**src/rtl/arb_pkg.sv**
```systemverilog
// Shared definitions for the priority arbiter: the values of the mode input and the FSM state type.
package arb_pkg;

    localparam logic ARB_FIXED = 1'b0;
    localparam logic ARB_RR    = 1'b1;

    typedef enum logic {
        ARB_IDLE,
        ARB_GRANT
    } arb_state_e;

endpackage

```
**src/rtl/prio_pick.sv**
```systemverilog
// Combinational picker: rotates req so the search starts just below 'start',
// takes the highest set bit, then maps the position back to a request index.
module prio_pick
    import arb_pkg::*;
#(
    parameter  int N = 8,
    localparam int W = $clog2(N)
) (
    input  logic [N-1:0] req,
    input  logic [W-1:0] start,
    input  logic         mode,
    output logic         found,
    output logic [W-1:0] idx
);

    logic [W-1:0] start_eff;
    logic [N-1:0] rot;
    logic [W-1:0] pos;

    // Fixed mode is the same search with no rotation.
    assign start_eff = (mode == ARB_RR) ? start : '0;

    // Put req[start-1] at the top of the rotated vector and req[start] at the bottom.
    always_comb begin : rotate
        int j;
        rot = '0;
        for (int k = 0; k < N; k++) begin
            j = k + int'(start_eff);
            if (j >= N) begin
                j = j - N;
            end
            rot[k] = req[j];
        end
    end

    always_comb begin
        found = 1'b0;
        pos   = '0;
        for (int i = 0; i < N; i++) begin
            if (rot[i]) begin
                found = 1'b1;
                pos   = i[W-1:0];
            end
        end
    end

    always_comb begin : unrotate
        int sum;
        sum = int'(pos) + int'(start_eff);
        if (sum >= N) begin
            sum = sum - N;
        end
        idx = sum[W-1:0];
    end

endmodule

```
**src/rtl/prio_arbiter.sv**
```systemverilog
// Registered N-way arbiter with a valid/ready grant handshake.
// Supports fixed (highest index wins) and round-robin priority.
module prio_arbiter
    import arb_pkg::*;
#(
    parameter  int N = 8,
    localparam int W = $clog2(N)
) (
    input  logic         clk,
    input  logic         rst_n,
    input  logic         enable,
    input  logic         mode,
    input  logic [N-1:0] req,
    input  logic         gnt_ready,
    output logic         gnt_valid,
    output logic [W-1:0] gnt_idx,
    output logic [N-1:0] gnt_onehot,
    output logic         any_req
);

    arb_state_e   state;
    arb_state_e   next_state;
    logic [W-1:0] last;
    logic [W-1:0] next_last;
    logic [W-1:0] next_idx;
    logic [W-1:0] pick_start;
    logic         pick_found;
    logic [W-1:0] pick_idx;

    // A decision in GRANT only happens on accept, when the held index becomes the new pointer.
    assign pick_start = (state == ARB_GRANT) ? gnt_idx : last;

    prio_pick #(
        .N (N)
    ) u_pick (
        .req   (req),
        .start (pick_start),
        .mode  (mode),
        .found (pick_found),
        .idx   (pick_idx)
    );

    assign any_req   = enable & (|req);
    assign gnt_valid = (state == ARB_GRANT);

    always_comb begin
        gnt_onehot = '0;
        if (gnt_valid) begin
            gnt_onehot[gnt_idx] = 1'b1;
        end
    end

    // Dropping enable aborts before any accept is considered, so the pointer stays put.
    always_comb begin
        next_state = state;
        next_idx   = gnt_idx;
        next_last  = last;
        if (!enable) begin
            next_state = ARB_IDLE;
        end else begin
            case (state)
                ARB_IDLE: begin
                    if (pick_found) begin
                        next_state = ARB_GRANT;
                        next_idx   = pick_idx;
                    end
                end
                ARB_GRANT: begin
                    if (gnt_ready) begin
                        next_last = gnt_idx;
                        if (pick_found) begin
                            next_idx = pick_idx;
                        end else begin
                            next_state = ARB_IDLE;
                        end
                    end
                end
            endcase
        end
    end

    always_ff @(posedge clk) begin
        if (!rst_n) begin
            state   <= ARB_IDLE;
            gnt_idx <= '0;
            last    <= '0;
        end else begin
            state   <= next_state;
            gnt_idx <= next_idx;
            last    <= next_last;
        end
    end

endmodule

```
**config.mk**
```make
export PLATFORM = asap7
export DESIGN_NAME = prio_arbiter
export DESIGN_NICKNAME = d
export VERILOG_FILES = /design/src/rtl/arb_pkg.sv /design/src/rtl/prio_pick.sv /design/src/rtl/prio_arbiter.sv
export SDC_FILE = /design/constraint.sdc
export NUM_CORES = 1
export LEC_CHECK = 0
export ABC_CLOCK_PERIOD_IN_PS = 1270
export BUFFER_PORTS_ARGS = -buffer_cell BUFx2_ASAP7_75t_R
export CORE_ASPECT_RATIO = 1.5
export CORE_UTILIZATION = 35
export CORNER = WC
export CTS_CLUSTER_SIZE = 16
export DETAILED_ROUTE_END_ITERATION = 6
export GPL_TIMING_DRIVEN = 1
export PLACE_DENSITY = 0.67
export SYNTH_ARGS = -nofsm -noshare
export SYNTH_HDL_FRONTEND = slang
export SYNTH_SLANG_ARGS = --single-unit
```
**constraint.sdc**
```tcl
# times in ps, capacitances in fF
create_clock -name clk -period 1270 [get_ports clk]
set_clock_uncertainty 10 [all_clocks]
set_input_delay 381 -clock clk [delete_from_list [all_inputs] [get_ports clk]]
set_output_delay 381 -clock clk [all_outputs]
set_load 3 [all_outputs]
```
==> metrics, run 1 <==
P&R area growth vs syn 16.2%; Logic pwr share 57.2%; Clock transition at path regs 23 ps; Sw Ratio 40.0%; Final Slew Violations 0; TritonRoute pass-1 iters 2; GRT Overall Usage 5.75%; crit path DAT 862 ps; slew margin rel. 24.5%; gr ovfl total 0; Synth Warn # 1; mean area per synthesized cell 0.110 um^2; design area 21.6 um^2; fmax 798 MHz; Leak Pwr 251 nW; #FFs+latches synth 7; CTS Sinks 7; vias in the first global route 1500; Post-DP Area 21.2 um^2; Setup crit start kind input pin; Core Box Area 50.9 um^2; Reg power frac 26.5%; r2r setup slk 448 ps; Clock Latency Late Sink 55 ps; Worst EP required 879 ps; setup violators final 0; Reg2Reg Depth 14; Yosys top cell area share 11.0%; # IOs 26; Hold WC Path Type reg2reg; nature of the critical path endpoint primary output; fill count 275; Avg WL per Cell 1.57 um; hold_ws 110 ps; mapped cell area 18.6 um^2; hold depth 2; worst setup path class in2out; post-DP HPWL 327 um; syn nets 183; r2r startpoint gnt_valid$_SDFF_PN0_; Top FF cell, synth DFFHQNx1; Final Hold Fails 0; unrepaired setup endpoints after global routing no; GR M4 Demand/Resource 1.70%; root buf cell BUFx2; Die Y 10.9 um; internal power 15.7 uW; PD cells 1230 mW/mm^2; post-synthesis simple-gate area fraction 34.4%; register area share after synthesis 11.0%; post-synthesis adder-cell area fraction 1.10%; clock buffer depth 2; Placer Congestion 0.576; post-synth top area cell DFFHQNx1; Antenna diodes 0; total number of vias 1626; via/cell ratio 6.40; Endpoint, Worst Hold last[2]$_SDFFE_PN0P_; global-route wire length before repair 641 um; RR Endpoint gnt_idx[2]$_SDFFE_PN0P_; final worst-path cycle share 98.7%; Routed WL 399 um; Max Cap Viol 0; H-tree Lvls 1; most frequent cells after synthesis 23 x NAND2x1, 14 x OA211x2, 12 x INVx1, 10 x AND2x2, 10 x OA21x2; largest family of logic cells by synthesized area simple AND/OR/NAND/NOR gates; num rows 32; drt first-iter violations 71; number of distinct library cells after synthesis 35; Psw 10.7 uW; Hold Startpoint last[2]$_SDFFE_PN0P_; post-synthesis async set-or-reset flop share 0%; CTS tree done; cell count after synthesis 169; Detail Route Antenna Nets 0; minimum clock period after layout 1253 ps; I/O Buffers 25; die width 7.95 um; gr busiest metal M3; layout cell share with drive strength beyond 1 46.3%; Synth area leaders DFFHQNx1 11%, NAND2x1 11%, OA211x2 8.8%, OA21x2 5.5%, AND2x2 4.7%; Initial Util 36.6%; status finished, final reports clean; DRC 0; GR Layer Usage M2 10.5%; maximum VDD drop 0.344 mV; compound-gate portion of the synthesized area 33.6%; fraction of power consumed by the clock network 16.3%; XOR/XNOR Fraction of Synth Area 6.98%; setup_tns 0 ps; CP max FO 6; GR Util M3 13.2%; most instantiated library cell after synthesis NAND2x1; largest net degree at the start of global routing 18; die area 86.9 um^2; hold buffers post-CTS 0; Slew @ Worst Pin 242 ps; CTS Buf Count 3; # nets final 205
-- worst max-delay path, stage by stage --
cell	delay [ps]
BUFx2	35
OA211x2	71
BUFx2	46
AND4x1	31
OR4x1	57
AND2x2	39
OR3x1	49
OR5x1	81
AND2x2	36
BUFx2	36
-- per-stage QoR --
stage | utilization (%) | power (mW) | cells | worst slack (ps)
after global routing | 42.5 | 0.0277 | 254 | 4.18
after global placement | 41.7 | 0.0224 | 249 | 16.7
after floorplan | - | 0.0207 | 169 | 62.0
final | 42.5 | 0.0266 | 254 | 17.0
after detailed placement | 41.7 | 0.0223 | 249 | 14.1
after CTS | 42.3 | 0.0267 | 253 | 12.0
-- worst max-delay path by stage --
stage / startpoint / to / slack (ps) / cells after the start
after floorplan: mode / any_req / 62 / 9
after global placement: mode / any_req / 17 / 10
after detailed placement: mode / any_req / 14 / 11
after CTS: mode / any_req / 12 / 11
after global routing: mode / any_req / 4 / 10
final: mode / any_req / 17 / 10
-- cell families (layout without fill, tap and decap cells) --
kind of cell | Yosys count | count (layout)
AO/OA/AOI/OAI | 53 | 53
XOR/XNOR | 8 | 8
adder cells (fa/ha/maj) | 1 | 1
buffers and inverters | 32 | 53
flip-flops | 7 | 7
AND/OR/NAND/NOR | 68 | 68
-- power groups by stage --
stage               registers (mW)  clock network, mW  logic [mW]
floorplan                  0.00608                  0      0.0146
global placement           0.00722                  0      0.0151
detailed placement         0.00722                  0      0.0151
CTS                        0.00706            0.00445      0.0152
global route               0.00713            0.00459      0.0159
finish                     0.00706            0.00435      0.0152
-- cell usage in the layout, fill, tap and decap left out, drive strengths merged, types with 4 or more instances in the layout --
cell / n
OA21: 10
DFFHQN: 7
AO21: 8
AND2: 11
OA211: 14
OR3: 7
INV: 16
AOI21: 6
BUF: 37
AND3: 9
XNOR2: 6
NOR2: 4
NAND2: 23
AND4: 6
OAI21: 5
-- flip-flops by register name, indices dropped and copies added (netlist names) --
name,cells
gnt_valid,1
last,3
gnt_idx,3
-- cell type report --
cell class | count | area (um^2) | area share (%)
clock buffer | 4 | 0.292 | 1.35
inverter | 16 | 0.831 | 3.85
multi-input combinational | 130 | 14.1 | 65.5
sequential | 7 | 2.04 | 9.45
tap | 64 | 1.87 | 8.64
timing repair buffer | 33 | 2.42 | 11.2
-- per-layer routing --
metal / wire length [um] / part of all wire, %
M5: 12 / 3.0
M2: 129 / 32
M7: 0 / 0
M3: 225 / 56
M4: 32 / 8.0
M6: 0 / 0
-- repair_timing --
| action | 4_1_cts | 5_1_grt |
|---|---|---|
| endpoints found under the setup margin | 0 | 1 |
| resized for setup | 0 | 1 |
| setup buffers | 0 | 1 |
(Power assumes the default switching activity.)
==> inputs of run 2 (changes only) <==
--- a/config.mk
+++ b/config.mk
@@ -8,6 +8,7 @@
 export ABC_CLOCK_PERIOD_IN_PS = 1270
 export BUFFER_PORTS_ARGS = -buffer_cell BUFx2_ASAP7_75t_R
 export CORE_ASPECT_RATIO = 1.5
+export CORE_MARGIN = 1.5
 export CORE_UTILIZATION = 35
 export CORNER = WC
 export CTS_CLUSTER_SIZE = 16
==> run 2 against run 1 <==
Net effect: critical path depth did not move; combinational power hardly changed; worst setup slack lost 2.8 ps; non-clock buffer count did not move; first-iteration DRC count is 73% lower; utilization barely moved; final area hardly changed; sequential power barely moved; hold slack improved by 0.48 ps; routed wire length grew 4.5%; cell count unchanged; largest cell class unchanged.
==> metrics, run 2 (synthesized netlist as in run 1, its figures left out) <==
P&R area growth vs syn 16.2% (about the same); setup violators final 0 (unchanged); hold_ws 110 ps (+0.477 ps); DRC 0 (unchanged); CP cell instances BUFx2 > OA211x2 > BUFx2 > AND4x1 > OR4x1 > AND2x2 > OR3x1 > OR5x1 > AND2x2 > BUFx2; CP max FO 6 (unchanged); Core Box Area 50.9 um^2 (unchanged); largest net degree at the start of global routing 18 (unchanged); Critical Path Stages 10 (unchanged); TritonRoute pass-1 iters 3 (+1); drt first-iter violations 19 (-73%); die area 107 um^2 (+23%); num rows 32 (unchanged); Placer Congestion 0.552 (-4.2%); maximum VDD drop 0.399 mV (+16%); Detail Route Antenna Nets 0 (unchanged); hold buffers post-CTS 0 (unchanged); family with the most delay on the worst path simple AND/OR/NAND/NOR gates; area of the multi-input gates 14.1 um^2 (unchanged); root buf cell BUFx2; Clock Latency Late Sink 54 ps (about the same); # IOs 26 (unchanged); # nets final 205 (unchanged); nature of the critical path endpoint primary output; gr ovfl total 0 (unchanged); Final Slew Violations 0 (unchanged); commonest cells after routing, fill and taps aside 34 x BUFx2, 23 x NAND2x1, 14 x OA211x2; Setup crit start kind input pin; CTS Buf Count 3 (unchanged); Max Cap Viol 0 (unchanged); CTS tree done; status finished, final reports clean; post-DP HPWL 348 um (+6.3%); M2 Routed Length 125 um (-3.1%); total number of vias 1564 (-3.8%); CTS Sinks 7 (unchanged); GRT Overall Usage 4.93% (-0.82 points); DR WL M4 39 um (+22%); routed wl M3 237 um (+5.3%); PD cells 1230 mW/mm^2 (about the same); via/cell ratio 6.16 (-3.8%); slew margin rel. 23.6% (-0.83 points); I/O Buffers 25 (unchanged); slowest CP cell OR5x1; Initial Util 36.6% (unchanged); global-route wire length before repair 682 um (+6.4%); H-tree Lvls 1 (unchanged); crit path DAT 865 ps (+3 ps); fmax 796 MHz (-0.22%); Worst EP required 879 ps (about the same); Reg2Reg Depth 14 (unchanged); Leak Pwr 252 nW (+0.25%); vias in the first global route 1552 (+3.5%); Final Hold Fails 0 (unchanged); Avg WL per Cell 1.64 um (+4.5%); final worst-path cycle share 98.9% (+0.22 points); CP most frequent cell BUFx2; Die Y 11.9 um (+9.2%); unrepaired setup endpoints after global routing no; Antenna diodes 0 (unchanged); Clock transition at path regs 23 ps (about the same); fill count 288 (+4.7%); leading cell type in the layout, fill and taps excluded BUFx2; final core utilization 42.5% (about the same); Routed WL 417 um (+4.5%); setup_tns 0 ps (unchanged); crit path buf inv count 3 (unchanged); Max stage delay on crit path 82 ps (+2 ps); worst setup path class in2out; layout cell share with drive strength beyond 1 45.8% (-0.53 points); hold depth 2 (unchanged); Hold WC Path Type reg2reg; clock buffer depth 2 (unchanged); die width 8.95 um (+13%); minimum clock period after layout 1256 ps (+2.76 ps); FF/Latch Area 2.04 um^2 (unchanged); Slew @ Worst Pin 244 ps (+2.67 ps)
## run 2: through the flow
step	cells	power, mW	worst slack, ps	area, um^2
2_1_floorplan	169	0.0207	62.0	18.6
3_3_place_gp	249	0.0224	7.82	21.2
3_5_place_dp	249	0.0224	6.90	21.2
4_1_cts	253	0.0266	4.22	21.5
5_1_grt	254	0.0277	1.98	21.6
6_report	254	0.0267	14.2	21.6
## run 2: worst register-to-register path, stage delays in order (launching register included)
cell      delay [ps]
DFFHQNx1         179
INVx3             57
AO211x2           52
BUFx3             43
OA21x2            41
AO32x1            58
OA21x2            48
OA211x2           60
OA31x2            42
OAI21x1           24
INVx1             23
FAx1              35
XOR2x2            43
XNOR2x2           53
OA211x2           48
## run 2: worst paths after layout
kind / startpoint / endpoint / slack [ps]
max: mode / any_req / 14
min: last[2]$_SDFFE_PN0P_ / last[2]$_SDFFE_PN0P_ / 110
max reg2reg: gnt_valid$_SDFF_PN0_ / gnt_idx[2]$_SDFFE_PN0P_ / 452
min reg2reg: last[2]$_SDFFE_PN0P_ / last[2]$_SDFFE_PN0P_ / 110
## run 2: power breakdown
part	internal (mW)	total, mW	switching (mW)
combinational	0.00754	0.0153	0.00752
clock	0.00246	0.00432	0.00186
sequential	0.00574	0.00705	0.00129
## run 2: timing repair
action                     CTS  global route
gates resized for setup      0             2
setup endpoints to repair    0             1
hold endpoints to repair     0             0
setup buffers                0             1
## run 2: area by class of cell
cell class	instances	area share, %
inverter	16	3.78
sequential	7	9.45
multi-input combinational	130	65.5
timing repair buffer	33	11.3
clock buffer	4	1.35
tap	64	8.64
## run 2: per-layer routing
layer / part of all wire, % / track usage, %
M2: 30 / 8.48
M3: 57 / 11.7
M4: 9.4 / 1.65
M5: 3.6 / 1.66
M6: 0 / 0
M7: 0 / 0
==> inputs of run 3 (changes only) <==
--- a/config.mk
+++ b/config.mk
@@ -15,6 +15,7 @@
 export DETAILED_ROUTE_END_ITERATION = 6
 export GPL_TIMING_DRIVEN = 1
 export PLACE_DENSITY = 0.67
+export SETUP_SLACK_MARGIN = 10.0
 export SYNTH_ARGS = -nofsm -noshare
 export SYNTH_HDL_FRONTEND = slang
 export SYNTH_SLANG_ARGS = --single-unit
==> constraint.sdc (replaced) <==
# times in ps, capacitances in fF
create_clock -name clk -period 1270 [get_ports clk]
set_clock_uncertainty 10 [all_clocks]
set_input_delay 127 -clock clk [delete_from_list [all_inputs] [get_ports clk]]
set_output_delay 127 -clock clk [all_outputs]
set_load 3 [all_outputs]
==> run 3 against run 2 <==
Net effect: register-to-register slack worse by 19 ps; combinational power is 3% lower; utilization is 1.2 points lower; clock power is 2% higher; via count is 3.5% lower; largest power group unchanged.
==> metrics, run 3 (synthesized netlist as in run 1, its figures left out) <==
post-CTS sizing 0 (unchanged); Worst EP required 1133 ps (+254 ps); Detail Route Antenna Nets 0 (unchanged); maximum VDD drop 0.343 mV (-14%); Setup crit start kind flop; CP max FO 20 (+14); setup violators final 0 (unchanged); post-DP HPWL 345 um (-0.72%); Place WS 412 ps (+406 ps); drt first-iter violations 39 (+20); leading cell type in the layout, fill and taps excluded BUFx2; PD cells 1260 mW/mm^2 (+1.9%); num rows 32 (unchanged); worst setup path class reg2out; CTS Sinks 7 (unchanged); layout cell share with drive strength beyond 1 43.4% (-2.4 points); clock buffer depth 2 (unchanged); hold depth 2 (unchanged); global-route wire length before repair 652 um (-4.4%); Clock transition at path regs 24 ps (about the same); Max Cap Viol 0 (unchanged); routed wl M3 231 um (-2.5%); FF/Latch Area 2.04 um^2 (unchanged); slew margin rel. 25.3% (+1.7 points); Critical Path Stages 9 (-1); H-tree Lvls 1 (unchanged); r2r setup slk 433 ps (-19 ps); GRT Overall Usage 4.75% (-0.18 points); family with the most delay on the worst path simple AND/OR/NAND/NOR gates; r2r startpoint gnt_valid$_SDFF_PN0_; largest net degree at the start of global routing 21 (+3); total number of vias 1509 (-3.5%); CP most frequent cell AND2x2; setup_tns 0 ps (unchanged); gr ovfl total 0 (unchanged); Final Hold Fails 0 (unchanged); Routed WL 415 um (-0.48%); Final Slew Violations 0 (unchanged); P&R area growth vs syn 12.9%; Hold WC Path Type reg2reg; Worst Setup EP any_req; Avg WL per Cell 1.69 um (+2.8%); die width 8.95 um (unchanged); vias in the first global route 1491 (-3.9%); slowest CP cell DFFHQNx1; CTS Buf Count 3 (unchanged); DRC 0 (unchanged); Slew @ Worst Pin 239 ps (-5.44 ps); # IOs 26 (unchanged); area of the multi-input gates 14.1 um^2 (unchanged); crit path DAT 790 ps (-75 ps); I/O Buffers 25 (unchanged); minimum clock period after layout 927 ps (-329 ps); post-CTS setup buffer count 0 (unchanged); Clock Latency Late Sink 56 ps (+2 ps); status finished, final reports clean; commonest cells after routing, fill and taps aside 29 x BUFx2, 23 x NAND2x1, 14 x OA211x2; unrepaired setup endpoints after global routing no; fill count 292 (+1.4%); # nets final 197 (-3.9%); TritonRoute pass-1 iters 3 (unchanged); nature of the critical path endpoint primary output; fmax 1080 MHz (+36%); hold buffers post-CTS 0 (unchanged); Initial Util 36.6% (unchanged); crit path buf inv count 2 (-1); setup ws final 343 ps (+329 ps); root buf cell BUFx2; Max stage delay on crit path 178 ps (+95 ps); Die Y 11.9 um (unchanged); CTS tree done; Antenna diodes 0 (unchanged); RR Endpoint gnt_idx[2]$_SDFFE_PN0P_; M2 Routed Length 149 um (+19%); CP startpoint gnt_valid$_SDFF_PN0_; Leak Pwr 238 nW (-5.5%); CP cell instances INVx3 > AO211x2 > OA211x2 > OR4x1 > AND2x2 > OR3x1 > OR5x1 > AND2x2 > BUFx2; DR WL M4 22 um (-44%); Core Box Area 50.9 um^2 (unchanged); Placer Congestion 0.569 (+3.2%); Reg2Reg Depth 13 (-1); via/cell ratio 6.13 (-0.38%); die area 107 um^2 (unchanged); final worst-path cycle share 73.0% (-26 points)
-- run 3: cell types whose count changed in the layout (fill, tap and decap cells not counted) --
cell	previous run	this run
BUFx2	34	29
BUFx3	3	0
-- run 3: metal layers --
metal | share of wire [%] | track usage, % | vias to the layer above
M5 | 2.9 | 1.50 | 0
M1 | - | - | 620
M7 | 0 | 0 | -
M6 | 0 | 0 | 0
M3 | 56 | 11.2 | 61
M4 | 5.3 | 1.33 | 15
M2 | 36 | 8.58 | 813
-- run 3: through the flow --
stage | hold slack [ps] | cell area (um^2) | instances | total power, mW | util [%]
final | 116 | 21.0 | 246 | 0.0264 | 41.3
after global routing | 118 | 21.0 | 246 | 0.0274 | 41.3
after CTS | 118 | 21.0 | 246 | 0.0264 | 41.3
after detailed placement | 118 | 20.7 | 242 | 0.0221 | 40.7
after global placement | 118 | 20.7 | 242 | 0.0221 | 40.7
after floorplan | 133 | 18.6 | 169 | 0.0207 | -
-- run 3: how the worst min path moves through the flow --
stage                                    start  slack (ps)                   end
after global routing                    enable         118  gnt_valid$_SDFF_PN0_
after CTS                 last[2]$_SDFFE_PN0P_         118  last[2]$_SDFFE_PN0P_
after global placement    last[2]$_SDFFE_PN0P_         118  last[2]$_SDFFE_PN0P_
after detailed placement  last[2]$_SDFFE_PN0P_         118  last[2]$_SDFFE_PN0P_
after floorplan           last[2]$_SDFFE_PN0P_         133  last[2]$_SDFFE_PN0P_
final                     last[2]$_SDFFE_PN0P_         116  last[2]$_SDFFE_PN0P_
-- run 3: where the power goes --
part           internal, mW  switching, mW  leakage [nW]
Sequential          0.00574        0.00133          19.2
Clock               0.00246        0.00194          3.77
Combinational       0.00727        0.00738           215
Total                0.0155         0.0107           238
-- run 3: cell type report --
class                           count  share of cell area (%)
Clock buffer                        4                    1.39
Inverter                           16                    3.89
Multi-Input combinational cell    130                    67.4
Sequential cell                     7                    9.73
Tap cell                           64                    8.90
Timing Repair Buffer               25                    8.69
-- run 3: worst register-to-register path, delay by kind of cell (launching register included) --
| family | cells | stage delay [ps] |
|---|---|---|
| compound gates | 6 | 335 |
| flops | 1 | 178 |
| simple gates | 2 | 102 |
| xor+xnor | 2 | 95 |
| buf+inv | 2 | 75 |
| fa+ha+maj | 1 | 35 |
